==> config.mk <==
export PLATFORM = ihp-sg13g2
export DESIGN_NAME = wb_port_arbiter
export DESIGN_NICKNAME = d
export VERILOG_FILES = /design/src/rtl/wb_arb_pkg.sv /design/src/rtl/wb_mdu_fifo.sv /design/src/rtl/wb_port_arbiter.sv
export SDC_FILE = /design/constraint.sdc
export NUM_CORES = 1
export LEC_CHECK = 0
export BUFFER_PORTS_ARGS = -buffer_cell sg13g2_buf_4
export CORE_MARGIN = 20
export CORE_UTILIZATION = 35
export DETAILED_ROUTE_END_ITERATION = 8
export SYNTH_ARGS = -nofsm -noshare
export SYNTH_HDL_FRONTEND = slang
export SYNTH_HIERARCHICAL = 1
export SYNTH_SLANG_ARGS = --single-unit
==> constraint.sdc <==
create_clock -name clk -period 3.4 [get_ports clk]
set_input_delay 0 -clock clk [delete_from_list [all_inputs] [get_ports clk]]
set_output_delay 0 -clock clk [all_outputs]
set_load 0.01 [all_outputs]
==> src/rtl/wb_arb_pkg.sv <==
// Shared types and parameter defaults for the register-file write-port arbiter.
package wb_arb_pkg;

  localparam int unsigned MDU_FIFO_DEPTH_DEF = 4;
  localparam int unsigned STARVE_LIMIT_DEF   = 8;

  typedef struct packed {
    logic        valid;
    logic [4:0]  rd;
    logic [31:0] data;
  } wb_req_t;

  typedef enum logic [1:0] {SRC_NONE, SRC_DBG, SRC_PIPE, SRC_MDU} wb_src_e;

endpackage

==> src/rtl/wb_mdu_fifo.sv <==
// MDU result buffer: synchronous FIFO with occupancy count and two destination-register
// compare ports used for the ID-stage pending lookup.
module wb_mdu_fifo
  import wb_arb_pkg::*;
#(
  parameter int unsigned  DEPTH = MDU_FIFO_DEPTH_DEF,
  localparam int unsigned PTR_W = $clog2(DEPTH),
  localparam int unsigned CNT_W = $clog2(DEPTH + 1)
) (
  input  logic             clk,
  input  logic             Rst_n,
  input  logic             push,
  input  logic [4:0]       push_rd,
  input  logic [31:0]      push_data,
  input  logic             pop,
  output wb_req_t          head,
  output logic             full,
  output logic [CNT_W-1:0] count,
  input  logic [4:0]       cmp_a,
  input  logic [4:0]       cmp_b,
  output logic             hit_a,
  output logic             hit_b
);

  wb_req_t          mem_q [DEPTH];
  logic [PTR_W-1:0] wr_ptr_q, rd_ptr_q;
  logic [CNT_W-1:0] count_q;
  logic             do_push, do_pop;

  assign full    = (count_q == CNT_W'(DEPTH));
  assign do_push = push && !full;
  assign do_pop  = pop && (count_q != '0);
  assign head    = mem_q[rd_ptr_q];
  assign count   = count_q;

  // Per-entry valid bit doubles as the non-empty flag at the head and as the lookup qualifier.
  always_ff @(posedge clk or negedge Rst_n) begin
    if (!Rst_n) begin
      wr_ptr_q <= '0;
      rd_ptr_q <= '0;
      count_q  <= '0;
      for (int unsigned i = 0; i < DEPTH; i++) begin
        mem_q[i] <= '0;
      end
    end else begin
      if (do_pop) begin
        mem_q[rd_ptr_q].valid <= 1'b0;
        rd_ptr_q              <= rd_ptr_q + PTR_W'(1);
      end
      if (do_push) begin
        mem_q[wr_ptr_q].valid <= 1'b1;
        mem_q[wr_ptr_q].rd    <= push_rd;
        mem_q[wr_ptr_q].data  <= push_data;
        wr_ptr_q              <= wr_ptr_q + PTR_W'(1);
      end
      count_q <= count_q + CNT_W'(do_push) - CNT_W'(do_pop);
    end
  end

  always_comb begin
    hit_a = 1'b0;
    hit_b = 1'b0;
    for (int unsigned i = 0; i < DEPTH; i++) begin
      if (mem_q[i].valid && (mem_q[i].rd == cmp_a) && (cmp_a != '0)) hit_a = 1'b1;
      if (mem_q[i].valid && (mem_q[i].rd == cmp_b) && (cmp_b != '0)) hit_b = 1'b1;
    end
  end

endmodule

==> src/rtl/wb_port_arbiter.sv <==
// Register-file write-port owner: arbitrates debug, pipeline writeback and buffered MDU results.
// Optional WBARB_BYPASS_EN lets an MDU result skip the empty FIFO when the pipe is idle.
module wb_port_arbiter
  import wb_arb_pkg::*;
#(
  parameter int unsigned  MDU_FIFO_DEPTH = MDU_FIFO_DEPTH_DEF,
  parameter int unsigned  STARVE_LIMIT   = STARVE_LIMIT_DEF,
  localparam int unsigned CNT_W          = $clog2(MDU_FIFO_DEPTH + 1)
) (
  input  logic             clk,
  input  logic             Rst_n,
  input  logic             debug,
  input  logic             pipe_wr_valid,
  input  logic [4:0]       pipe_rd,
  input  logic [31:0]      pipe_wdata,
  input  logic             mdu_valid,
  output logic             mdu_ready,
  input  logic [4:0]       mdu_rd,
  input  logic [31:0]      mdu_wdata,
  input  logic             dbg_wr_valid,
  input  logic [4:0]       dbg_rd,
  input  logic [31:0]      dbg_wdata,
  input  logic [4:0]       lookup_rs1,
  input  logic [4:0]       lookup_rs2,
  output logic             rs1_pending,
  output logic             rs2_pending,
  output logic             wb_hold,
  output logic             rf_we,
  output logic [4:0]       rf_rd,
  output logic [31:0]      rf_wdata,
  output logic [CNT_W-1:0] fifo_count,
  output logic             proto_err
);

  localparam int unsigned STV_W = $clog2(STARVE_LIMIT + 1);

  wb_req_t          head, winner;
  wb_src_e          src;
  logic             fifo_full, push, pop, bypass;
  logic [STV_W-1:0] starve_q, starve_d;
  logic             hold_q, hold_d, err_q, err_d;
  logic             rf_we_q;
  logic [4:0]       rf_rd_q;
  logic [31:0]      rf_wdata_q;

  wb_mdu_fifo #(
    .DEPTH (MDU_FIFO_DEPTH)
  ) u_fifo (
    .clk       (clk),
    .Rst_n     (Rst_n),
    .push      (push),
    .push_rd   (mdu_rd),
    .push_data (mdu_wdata),
    .pop       (pop),
    .head      (head),
    .full      (fifo_full),
    .count     (fifo_count),
    .cmp_a     (lookup_rs1),
    .cmp_b     (lookup_rs2),
    .hit_a     (rs1_pending),
    .hit_b     (rs2_pending)
  );

  assign mdu_ready = !debug && !fifo_full;

  always_comb begin
    src    = SRC_NONE;
    bypass = 1'b0;
    if (debug) begin
      if (dbg_wr_valid) src = SRC_DBG;
    end else if (pipe_wr_valid) begin
      src = SRC_PIPE;
    end else if (head.valid) begin
      src = SRC_MDU;
`ifdef WBARB_BYPASS_EN
    end else if (mdu_valid && mdu_ready) begin
      src    = SRC_MDU;
      bypass = 1'b1;
`endif
    end
  end

  always_comb begin
    winner = '0;
    unique case (src)
      SRC_DBG:  winner = '{valid: 1'b1, rd: dbg_rd, data: dbg_wdata};
      SRC_PIPE: winner = '{valid: 1'b1, rd: pipe_rd, data: pipe_wdata};
      SRC_MDU:  winner = bypass ? '{valid: 1'b1, rd: mdu_rd, data: mdu_wdata} : head;
      default:  winner = '0;
    endcase
  end

  assign pop  = (src == SRC_MDU) && !bypass;
  assign push = mdu_valid && mdu_ready && !bypass;

  // Debug freezes the starvation state; a pop always releases the hold.
  always_comb begin
    starve_d = starve_q;
    hold_d   = hold_q;
    if (!debug) begin
      if (pop) begin
        starve_d = '0;
        hold_d   = 1'b0;
      end else if (!head.valid) begin
        starve_d = '0;
      end else if (starve_q == STV_W'(STARVE_LIMIT)) begin
        hold_d = 1'b1;
      end else begin
        starve_d = starve_q + STV_W'(1);
      end
    end
  end

  assign err_d = err_q || (!debug && hold_q && pipe_wr_valid);

  always_ff @(posedge clk or negedge Rst_n) begin
    if (!Rst_n) begin
      rf_we_q    <= 1'b0;
      rf_rd_q    <= '0;
      rf_wdata_q <= '0;
      starve_q   <= '0;
      hold_q     <= 1'b0;
      err_q      <= 1'b0;
    end else begin
      rf_we_q <= winner.valid && (winner.rd != '0);
      if (winner.valid) begin
        rf_rd_q    <= winner.rd;
        rf_wdata_q <= winner.data;
      end
      starve_q <= starve_d;
      hold_q   <= hold_d;
      err_q    <= err_d;
    end
  end

  assign rf_we     = rf_we_q;
  assign rf_rd     = rf_rd_q;
  assign rf_wdata  = rf_wdata_q;
  assign wb_hold   = hold_q;
  assign proto_err = err_q;

endmodule

==> After elaboration in Yosys (flattened, before gate mapping) <==
Cells that the tools add are included.
{ "totals": {"regBits": 203, "input_bits": 127} }
{ "classes": {"addsub": 5, "n_lt_le_gt_ge": 4, "eq_ne": 14, "muxes": 36, "n_bitwise": 3, "n_reduce_logical": 36} }
{ "ops": {"columns": ["operator", "count"], "rows": [
  ["152-bit bitwise mux", 4],
  ["38-bit demux with 2-bit select", 4],
  ["152-bit 2-to-1 mux", 2],
  ["38-bit 2-to-1 mux", 4],
  ["38-bit one-hot mux with 3 select lines", 1],
  ["38-bit binary-select mux with 2-bit select", 1],
  ["5-bit == test", 8],
  ["37-bit 2-to-1 mux", 1],
  ["32-bit 2-to-1 mux", 1],
  ["1-bit logical AND", 25],
  ["5-bit nonzero test", 3],
  ["1-bit 2-to-1 mux", 12],
  ["4-bit 2-to-1 mux", 3],
  ["3-bit >= comparator (second input constant)", 2],
  ["3-bit by 1-bit less-than comparator with 1-bit output (second input constant)", 2],
  ["2-bit 2-to-1 mux", 3],
  ["2-bit NOT with 3-bit output", 2],
  ["2-bit by 1-bit adder with 2-bit output (second input constant)", 2],
  ["4-bit by 1-bit adder with 4-bit output (second input constant)", 1],
  ["2-bit == test (second input constant)", 2],
  ["4-bit == test (second input constant)", 1],
  ["2-bit nonzero test", 2],
  ["3-bit by 1-bit adder with 3-bit output", 1],
  ["3-bit == test (second input constant)", 1],
  ["other kinds (9)", 10]
]} }

==> Logic depth before layout (Yosys ltp) <==
Gate-level depths: netlist of the first run.
{ "depth": {"depth_word": 14, "mapped_depth": 11} }

==> Modules after synthesis <==
Netlist of the first run, hierarchy kept.
{ "modules_own_cells": {"columns": ["mod", "instances", "cells_per_inst", "area_each_um2", "seq_area_each_um2"], "rows": [
  ["wb_mdu_fifo", 1, 496, 13945.3, 7789.2],
  ["wb_port_arbiter", 1, 244, 3952.3, 2155.5]
]} }

==> Worst setup path after synthesis of the first run <==
No wires, ideal clock.
{ "synth_path": {"kind": "flip-flop to flip-flop", "start": "reg u_fifo.rd_ptr_q[1]", "end": "reg u_fifo.count_q[0], in the netlist u_fifo/count[0]", "arrival_ns": 1.529, "t_required_ns": 3.273, "setup_slack_ns": 1.744, "stages_incl_launch_ff": 12, "path_buffers": 4, "path_cell_list": "dfrbpq_1 -> buf_1 -> buf_2 -> mux4_1 -> nor2b_2 -> and2_1 -> buf_4 -> buf_2 -> inv_1 -> nor2_1 -> xnor2_1 -> xnor2_1"} }
{ "synth_lines": {"columns": ["item", "line", "text"], "rows": [
  ["from (decl)", "wb_mdu_fifo.sv:26", "logic [PTR_W-1:0] wr_ptr_q, rd_ptr_q;"],
  ["from (signal assigned)", "wb_mdu_fifo.sv:48", "rd_ptr_q <= rd_ptr_q + PTR_W'(1);"],
  ["to (signal assigned)", "wb_mdu_fifo.sv:56", "count_q <= count_q + CNT_W'(do_push) - CNT_W'(do_pop);"],
  ["to (decl)", "wb_mdu_fifo.sv:27", "logic [CNT_W-1:0] count_q;"]
]} }

==> Worst setup path in the final report of the first run <==
{ "layout_path": {"start": "reg u_fifo.count_q[1], in the netlist u_fifo/count[1]", "end": "reg u_fifo/mem_q[48] (netlist bit)"} }
{ "layout_via": {"word_cells_on_any_way": 12, "classes_between": "1 x eq/ne; 5 x mux; 6 x reduce/logical"} }
{ "layout_lines": {"columns": ["item", "line", "text"], "rows": [
  ["3-bit == test", "wb_mdu_fifo.sv:30", "assign full = (count_q == CNT_W'(DEPTH));"],
  ["via fifo_full", "wb_port_arbiter.sv:39", "logic fifo_full, push, pop, bypass;"],
  ["1-bit zero test", "wb_port_arbiter.sv:64", "assign mdu_ready = !debug && !fifo_full;"],
  ["1-bit logical AND", "wb_port_arbiter.sv:64", null],
  ["1-bit logical AND", "wb_port_arbiter.sv:94", "assign push = mdu_valid && mdu_ready && !bypass;"],
  ["via push", "wb_port_arbiter.sv:39", null],
  ["1-bit logical AND", "wb_mdu_fifo.sv:31", "assign do_push = push && !full;"],
  ["152-bit 2-to-1 mux", "wb_mdu_fifo.sv:50", "if (do_push) begin"],
  ["to (decl)", "wb_mdu_fifo.sv:25", "wb_req_t mem_q [DEPTH];"]
]} }
The timed path passes the listed nets, and every way through them passes these cells.
A chain may end at the register's enable or synchronous reset.

==> metrics.md, run 1 <==
| Metric | Value |
|---|---|
| Routing usage on Metal3 | `0.111` |
| #FFs+latches synth | `203` |
| Combined flip-flop and latch cell area | `9940 um^2` |
| Critical R2R Capture | `u_fifo/mem_q[48]` |
| Antenna-violating nets left | `0` |
| GR Util All Layers | `0.0671` |
| DIE AREA | `70,800 um^2` |
| DR pass1 iterations | `4` |
| Clock Skew | `0.00524 ns` |
| Placer Congestion | `around 0.52` |
| Synth cell types | `33` |
| Multi-input gate area | `6940 um^2` |
| Final-report setup violation count | `0` |
| DR WL/cell | `between 30 and 40 um` |
| Post-detail-place hpwl | `around 28,000 um` |
| DR WL Metal4 | `roughly 180 um` |
| Worst Path Max Fanout | `8` |
| N_taps | `0` |
| CTS HTree Levels | `2` |
| Vias per cell | `between 6 and 7` |
| Initial Util | `0.356` |
| Type of origin of the critical path | `flop` |
| Share of layout cells above drive strength 1 | `0.197` |
| Die outline height | `~270 um` |
| PostCTS Resize Cnt | `0` |
| Top cells by count, synth | `203 x dfrbpq_1, 149 x mux2_1, 77 x nand2_1, 40 x a22oi_1, 40 x nand3_1` |
| Hold Path Cell Cnt | `4` |
| WP data required | `3.58 ns` |
| Mean Syn Cell Area | `24.2 um^2` |
| Maxcap violations | `0` |
| Input/output buffers | `172` |
| CTS buffer count | `31` |
| Vias in the first global route | `7,528` |
| Residual DRC | `0` |
| Initial antenna violation count | `0` |
| Metal4 Track Usage GR | `0` |
| Final slew viol count | `0` |
| Final hold violation count | `0` |
| # IOs | `~170` |
| Top post-synthesis cells by area | `dfrbpq_1 56%, mux2_1 15%, mux4_1 8.1%` |
| Leak | `roughly 1.9 uW` |
| CTS clk-pin slew, worst paths | `0.03 ns` |
| Wl on Metal2 | `19,700 um` |
| Nets | `1,218` |
| Power Density | `between 400 and 500 nW/um^2` |
| Gate Count Post-Synth | `740` |
| Routed WL | `36,800 um` |
| Largest net degree at the start of global routing | `9` |
| Initial drt markers | `241` |
| Yosys top cell area share | `0.556` |
| CP Capture Type | `flop` |
| Fin cells | `1,092` |
| Placed instance count | `between 900 and 1,000` |
| Syn_nets | `867` |
| RSZ-0062 raised after global routing | `no` |
| CTS root buf | `buf_8` |
| Sink Count | `203` |
| Register area share after synthesis | `0.556` |
| Count leader, synth | `dfrbpq_1` |
| Metal3 WL | `approximately 17,000 um` |
| R2R depth | `11` |
| Filler cells | `around 2,800` |
| Grt total ovfl | `0` |
| Netlist Area Pre-Place | `17,900 um^2` |
| Worst-Skew Late Latency | `0.30 ns` |
| Hold_sp | `pipe_rd[1]` |
| Site Rows | `a little under 60` |
| Final core occ | `0.465` |
| Gr busiest metal | `Metal2` |
| Outcome | `finished clean` |
| YS warnings | `4` |
| Worst reg2reg setup slack | `1.35 ns` |
| Final period util | `0.604` |
| Syn-to-layout area delta | `30.8%` |
| Die X | `266 um` |
| Diode count | `0` |
| Grt Metal2 use | `0.163` |
| Worst VDD drop | `approximately 5 mV` |
| Top_reg_cell synth | `dfrbpq_1` |
| WP data arrival | `approximately 2.2 ns` |
| Top cell type by total area after synthesis | `dfrbpq_1` |
| CTS tree | `built` |
| Hold WC Path Type | `in -> reg` |
| Max-fanout violation count | `0` |
| Hold endpoint | `rf_we` |
| Least-Margin Pin Slew | `0.439 ns` |
| First-pass GRT wire length | `55,000 um` |
| Area of the core | `50,300 um^2` |
| Maximum root-to-sink buffer count | `3` |
| Slew margin rel. | `0.825` |
| WS Path Type | `reg -> reg` |
| DR vias | `approximately 6,700` |
| F_max | `487 MHz` |
| Reg2reg start | `u_fifo/count[1]` |
| Post-layout min period | `2.05 ns` |
| Setup Total Neg Slack | `0 ns` |
==> power by group <==
group / total, uW / internal [uW] / switching (uW)
clock network: 2030 / 1340 / 689
registers: 5270 / 4780 / 496
logic: 2520 / 1620 / 895
==> layout by cell type, fill, tap and decap left out, drive strengths merged <==
master,instances
a21o,4
a21oi,6
a221oi,3
a22oi,40
and2,9
and4,1
buf,293
dfrbpq,203
dlygate4sd3,116
inv,13
mux2,149
mux4,38
nand2,77
nand2b,4
nand3,40
nand3b,1
nand4,3
nor2,12
nor2b,4
nor3,7
nor4,12
o21ai,11
or2,1
xnor2,6
xor2,39
==> what timing repair did <==
| item | in CTS | in global routing |
|---|---|---|
| hold buffers | 116 | 0 |
| hold endpoints to repair | 192 | 0 |
| setup buffers | 0 | 0 |
==> through the flow <==
| step | setup slack (ns) | hold slack (ns) | power, uW | instance area [um^2] |
|---|---|---|---|---|
| after CTS | 1.30 | 0.0175 | 9870 | 23400 |
| final | 1.35 | 0.0452 | 9820 | 23400 |
| after detailed placement | 1.33 | 0.209 | 7720 | 20100 |
| after global placement | 1.41 | 0.208 | 7700 | 20100 |
| after global routing | 1.17 | 0.0285 | 10200 | 23400 |
| after floorplan | 1.74 | 0.0970 | 6940 | 17900 |
==> how the worst max path moves through the flow <==
stage,start,to,slack [ns],cells past startpoint
2_1_floorplan,u_fifo/rd_ptr_q[1],u_fifo/count[0],1.74,11
3_3_place_gp,u_fifo/count[0],u_fifo/mem_q[51],1.41,11
3_5_place_dp,u_fifo/count[0],u_fifo/mem_q[57],1.33,11
4_1_cts,u_fifo/rd_ptr_q[1],rf_rd[1],1.30,8
5_1_grt,u_fifo/count[1],u_fifo/mem_q[56],1.17,11
6_report,u_fifo/count[1],u_fifo/mem_q[48],1.35,11
==> state kept, by name, indices dropped and copies added, names as in the netlist, 2 cells and up <==
name	cells
starve_q	4
u_fifo/count	3
rf_wdata	32
u_fifo/wr_ptr_q	2
u_fifo/rd_ptr_q	2
rf_rd	5
u_fifo/mem_q	152
==> final cells by class <==
class                      instances  area share
clock buffer                      34      0.0612
inverter                          13     0.00310
multi-input combinational        467       0.296
sequential                       203       0.425
timing repair buffer             375       0.215
==> metal layers <==
metal / part of all wire / vias up
Metal1: - / 3573
Metal2: 0.54 / 3120
Metal5: 0 / -
Metal3: 0.46 / 33
Metal4: 0.0048 / 0
==> cells by family after synthesis <==
group                  count (synthesis)  share of synthesized area
AO/OA/AOI/OAI                         64                     0.0384
multiplexers                         187                      0.232
AND/OR/NAND/NOR                      171                     0.0807
buffers and inverters                 70                     0.0568
XOR/XNOR                              45                     0.0365
flip-flops                           203                      0.556
==> worst max-delay path, cell delays in order, from the launching register on <==
cell and delay [ns]:
dfrbpq_1 0.24, nor2_2 0.09, and2_1 0.08, nor2_1 0.08
and2_1 0.14, inv_2 0.05, a21oi_2 0.12, nand3_1 0.33
buf_1 0.25, buf_2 0.18, buf_1 0.20, mux2_1 0.17
(Power assumes the default switching activity.)
==> run 2, diff against run 1 <==
==> constraint.sdc (replaced) <==
create_clock -name clk -period 2 [get_ports clk]
set_input_delay 0 -clock clk [delete_from_list [all_inputs] [get_ports clk]]
set_output_delay 0 -clock clk [all_outputs]
set_load 0.01 [all_outputs]
==> run 2 against run 1 <==
Register-to-register slack worse by 1.2 ns. Sequential power grew 69%. Core utilization rose by 0.26 points. Clock-buffer cell count unchanged. Cell area up 0.55%. Worst hold slack worse by 0.0054 ns. First-iteration DRC count is 25% lower. Critical endpoint is now rf_we.
==> metrics.md, run 2 (synthesized netlist as in run 1, its figures left out) <==
| Metric | Value |
|---|---|
| Sequential Power Share | `0.533` |
| Clock power share | `0.206` |
| CTS buffer count | `31` |
| Comb pwr share | `0.261` |
| Area of the core | `50,300 um^2` |
| WP data arrival | `roughly 2 ns` |
| Placer Congestion | `about 0.53` |
| CTS root buf | `buf_8` |
| Final slew viol count | `0` |
| Least-Margin Pin Slew | `about 0.44 ns` |
| Most frequent cells in the layout | `203 x dfrbpq_1, 175 x buf_4, 149 x mux2_1` |
| Maximum root-to-sink buffer count | `3` |
| Type of origin of the critical path | `flop` |
| Routed WL | `36,900 um` |
| Max reg flops | `152` |
| Power Density | `711 nW/um^2` |
| Pint | `13,200 uW` |
| Die outline height | `266 um` |
| Largest net degree at the start of global routing | `9` |
| Input/output buffers | `172` |
| Final Power | `approximately 17,000 uW` |
| Initial drt markers | `181` |
| Nets | `1,229` |
| # IOs | `173` |
| Final-report setup violation count | `0` |
| Max-fanout violation count | `0` |
| Vias per cell | `a little over 6` |
| Post-layout min period | `1.81 ns` |
| Antenna-violating nets left | `0` |
| Residual DRC | `0` |
| Hold WC Path Type | `in -> async` |
| Psw | `between 3000 and 4000 uW` |
| Largest Register | `u_fifo/mem_q` |
| Setup Total Neg Slack | `0 ns` |
| Slew margin rel. | `0.826` |
| Outcome | `finished clean` |
| Leak | `approximately 1.9 uW` |
| Syn-to-layout area delta | `31.5%` |
| Sw Ratio | `0.213` |
| Worst Path Max Fanout | `8` |
| Commonest non-fill, non-tap cell in the layout | `dfrbpq_1` |
| CTS clk-pin slew, worst paths | `roughly 0.030 ns` |
| CTS tree | `built` |
| Site Rows | `around 60` |
| CTS HTree Levels | `2` |
| DR vias | `6,728` |
| WS Path Type | `reg -> reg` |
| F_max | `554 MHz` |
| Sink Count | `203` |
| Filler cells | `2,742` |
| Worst-Skew Late Latency | `0.30 ns` |
| Clock Skew | `between 0.01 and 0.015 ns` |
| Finished Cell Area | `23,500 um^2` |
| Final period util | `0.903` |
| Worst VDD drop | `roughly 6.6 mV` |
| Multi-input gate area | `6940 um^2` |
| Maxcap violations | `0` |
| Die X | `266 um` |
| RSZ-0062 raised after global routing | `no` |
| DR pass1 iterations | `4` |
| CP Capture Type | `flop` |
| Vias in the first global route | `7,726` |
| Diode count | `0` |
| Dpl cell area | `slightly above 20,000 um^2` |
| Combined flip-flop and latch cell area | `9940 um^2` |
| DR WL/cell | `33.4 um` |
| Post-detail-place hpwl | `28,100 um` |
| Final hold violation count | `0` |
| N_taps | `0` |
| Initial Util | `0.356` |
| Grt total ovfl | `0` |
| GR Util All Layers | `0.0681` |
| First-pass GRT wire length | `56,200 um` |
| Share of layout cells above drive strength 1 | `0.209` |
| WP data required | `2.17 ns` |
| DIE AREA | `between 70,000 and 80,000 um^2` |
| Initial antenna violation count | `0` |
-- run 2: through the flow --
step                      worst slack (ns)  instances  hold WS, ns   util
after floorplan                      0.344        740       0.0970      -
after global placement               0.288        954        0.208  0.402
after detailed placement             0.237        954        0.209  0.402
after CTS                            0.130       1103       0.0152  0.468
after global routing                0.0357       1103       0.0289  0.468
final                                0.194       1103       0.0398  0.468
-- run 2: critical path, cell delays in order, from the launching register on --
cell and delay (ns):
dfrbpq_1 0.23, mux4_1 0.28, nor2b_2 0.12, and2_1 0.14
buf_2 0.16, a221oi_1 0.19, dlygate4sd3_1 0.45, nand4_1 0.10
-- run 2: area by class of cell --
type	count	share of cell area
clock buffer	34	0.0609
inverter	13	0.00308
multi-input combinational	467	0.295
sequential	203	0.422
timing repair buffer	386	0.219
-- run 2: metal layers --
layer / up-vias / wire length (um) / share of wire / GRT usage
Metal1: 3602 / - / - / -
Metal2: 3104 / 20000 / 0.54 / 0.165
Metal3: 22 / 16700 / 0.45 / 0.112
Metal4: 0 / 107 / 0.0029 / 0
Metal5: - / 0 / 0 / 0
-- run 2: worst paths after layout --
path | from | endpoint | slack, ns | cells after the start
setup / recovery | u_fifo/rd_ptr_q[1] | rf_we | 0.19 | 7
hold / removal | Rst_n | u_fifo/mem_q[17] | 0.04 | 2
setup reg to reg | u_fifo/rd_ptr_q[1] | rf_we | 0.19 | 7
hold reg to reg | proto_err | proto_err | 0.28 | 1
max in group asynchronous | Rst_n | rf_wdata[30] | 1.40 | 4
min in group clk | pipe_rd[1] | rf_we | 0.04 | 4
-- run 2: power groups by stage --
stage | combinational [uW] | clock [uW] | sequential, uW
global route | 4700 | 3630 | 9100
floorplan | 3030 | 0 | 8760
CTS | 4400 | 3490 | 8950
detailed placement | 4200 | 0 | 8980
global placement | 4140 | 0 | 8970
finish | 4360 | 3450 | 8930
-- run 2: timing repair --
item / 4_1_cts / 5_1_grt
hold buffers: 115 / 0
gates resized for setup: 0 / 1
hold endpoints to repair: 188 / 0
setup buffers: 0 / 0
endpoints found under the setup margin: 0 / 1
==> run 3, diff against run 2 <==
--- a/config.mk
+++ b/config.mk
@@ -6,6 +6,7 @@
 export NUM_CORES = 1
 export LEC_CHECK = 0
 export BUFFER_PORTS_ARGS = -buffer_cell sg13g2_buf_4
+export CORE_ASPECT_RATIO = 0.6
 export CORE_MARGIN = 20
 export CORE_UTILIZATION = 35
 export DETAILED_ROUTE_END_ITERATION = 8
==> run 3 against run 2 <==
Flip-flop and latch count is the same. Global-route usage grew 0.35 points. Critical endpoint is now rf_wdata[26]. Largest power group unchanged. Critical path type is now in -> reg. First-iteration DRC count grew 12%. Worst hold slack lost 0.022 ns.
==> metrics.md, run 3 (synthesized netlist as in run 1, its figures left out) <==
| Metric | Value |
|---|---|
| Hold Path Cell Cnt | `3` |
| CTS HTree Levels | `2` |
| Post-layout min period | `roughly 1.7 ns` |
| # IOs | `173` |
| DR pass1 iterations | `4` |
| Most frequent cells in the layout | `203 x dfrbpq_1, 175 x buf_4, 149 x mux2_1` |
| Final hold violation count | `0` |
| Die outline height | `around 220 um` |
| Max incr delay on CP | `roughly 0.42 ns` |
| Initial antenna violation count | `0` |
| Largest net degree at the start of global routing | `9` |
| Worst path cell trace | `dlygate4sd3_1 -> buf_4 -> and2_1 -> buf_1 -> buf_1 -> buf_1 -> a22oi_1 -> dlygate4sd3_1 -> nand3_1` |
| Commonest non-fill, non-tap cell in the layout | `dfrbpq_1` |
| Sequential Power Share | `0.525` |
| Final-report setup violation count | `0` |
| DR vias | `6,921` |
| Slew margin rel. | `0.829` |
| Power Density | `725 nW/um^2` |
| F_max | `582 MHz` |
| Outcome | `finished clean` |
| Die X | `332 um` |
| Setup Total Neg Slack | `0 ns` |
| Input/output buffers | `172` |
| Worst VDD drop | `roughly 8.6 mV` |
| Comb pwr share | `0.258` |
| Placer Congestion | `roughly 0.56` |
| WP data required | `2.12 ns` |
| Worst Path Max Fanout | `8` |
| CTS buffer count | `31` |
| Slowest cell on crit path | `dlygate4sd3_1` |
| CP Capture Type | `flop` |
| Maximum root-to-sink buffer count | `3` |
| Max reg flops | `152` |
| Initial Util | `0.361` |
| Psw | `around 3700 uW` |
| Nets | `1,224` |
| CTS tree | `built` |
| Type of origin of the critical path | `input pin` |
| DIE AREA | `71,400 um^2` |
| Maxcap violations | `0` |
| Sw Ratio | `0.218` |
| CP most frequent cell | `buf_1` |
| Worst-Skew Late Latency | `0.25 ns` |
| PostCTS Resize Cnt | `0` |
| Site Rows | `45` |
| WS Path Type | `in -> reg` |
| Least-Margin Pin Slew | `0.428 ns` |
| WHS | `0.0183 ns` |
| CTS root buf | `buf_16` |
| Diode count | `0` |
| WP data arrival | `1.84 ns` |
| Vias per cell | `6.30` |
| Final slew viol count | `0` |
| Largest Register | `u_fifo/mem_q` |
| Syn-to-layout area delta | `31.4%` |
| Share of layout cells above drive strength 1 | `0.203` |
| DR WL/cell | `35.9 um` |
| First-pass GRT wire length | `approximately 60,000 um` |
| Reg2reg start | `u_fifo/count[0]` |
| RSZ-0062 raised after global routing | `no` |
| GR Util All Layers | `0.0717` |
| Hold endpoint | `rf_wdata[9]` |
| Area of the core | `49,600 um^2` |
| Critical R2R Capture | `u_fifo/mem_q[17]` |
| Grt total ovfl | `0` |
| Initial drt markers | `203` |
| Worst reg2reg setup slack | `0.30 ns` |
| Max-fanout violation count | `0` |
| Vias in the first global route | `7,982` |
| N_taps | `0` |
| Post-detail-place hpwl | `30,200 um` |
| Leak | `about 1.8 uW` |
| Clock power share | `0.218` |
| Sink Count | `203` |
| Residual DRC | `0` |
| Filler cells | `2,678` |
| Antenna-violating nets left | `0` |
| Pint | `13,300 uW` |
| Hold_sp | `dbg_wdata[9]` |
| CTS clk-pin slew, worst paths | `0.02 ns` |
| Routed WL | `39,400 um` |
| R2R depth | `10` |
| Hold WC Path Type | `in -> reg` |
| Clock Skew | `0.00851 ns` |
| Final period util | `0.859` |
==> run 3: what timing repair did <==
item | 4_1_cts | 5_1_grt
setup buffers | 0 | 0
hold endpoints to repair | 187 | 0
hold buffers | 107 | 0
==> run 3: worst max-delay path: cells and delay by family <==
kind	cells	cell delay [ns]
AND/OR/NAND/NOR	2	0.25
AO/OA/AOI/OAI	1	0.11
buffers and inverters	6	1.46
==> run 3: per-stage QoR <==
| stage | util | instance area [um^2] | std cells | power [uW] | setup slack (ns) |
|---|---|---|---|---|---|
| 2_1_floorplan | - | 17900 | 740 | 11800 | 0.344 |
| 3_3_place_gp | 0.408 | 20200 | 957 | 13200 | 0.346 |
| 3_5_place_dp | 0.408 | 20200 | 957 | 13200 | 0.286 |
| 4_1_cts | 0.475 | 23500 | 1098 | 17100 | 0.281 |
| 5_1_grt | 0.475 | 23500 | 1098 | 17700 | 0.113 |
| 6_report | 0.475 | 23500 | 1098 | 17100 | 0.283 |
==> run 3: cell type report <==
cell class	instances	area [um^2]	share of cell area
multi-input combinational	467	6940	0.295
sequential	203	9940	0.423
clock buffer	34	1540	0.0656
inverter	13	72.6	0.00309
timing repair buffer	381	5020	0.213
==> run 3: power by group through the flow <==
stage	Sequential (uW)	Combinational [uW]	Clock [uW]
after floorplan	8760	3030	0
after global placement	8990	4250	0
after detailed placement	8990	4250	0
after CTS	8960	4420	3730
after global routing	9120	4740	3880
final	8950	4390	3710
==> run 3: worst max-delay path by stage <==
| stage | startpoint | cells past startpoint | slack [ns] | endpoint |
|---|---|---|---|---|
| after floorplan | u_fifo/rd_ptr_q[1] | 11 | 0.34 | u_fifo/count[0] |
| after global placement | u_fifo/count[1] | 10 | 0.35 | u_fifo/mem_q[12] |
| after detailed placement | u_fifo/count[0] | 10 | 0.29 | u_fifo/mem_q[40] |
| after CTS | u_fifo/count[0] | 10 | 0.28 | u_fifo/mem_q[46] |
| after global routing | u_fifo/count[0] | 10 | 0.11 | u_fifo/mem_q[10] |
| final | debug | 9 | 0.28 | rf_wdata[26] |
==> run 3: metal layers <==
layer	wire, um	share of wire	global-route usage	up-vias
Metal5	10	0.00025	0	-
Metal2	18800	0.48	0.154	3284
Metal4	168	0.0043	0	3
Metal3	20400	0.52	0.134	44
Metal1	-	-	-	3590
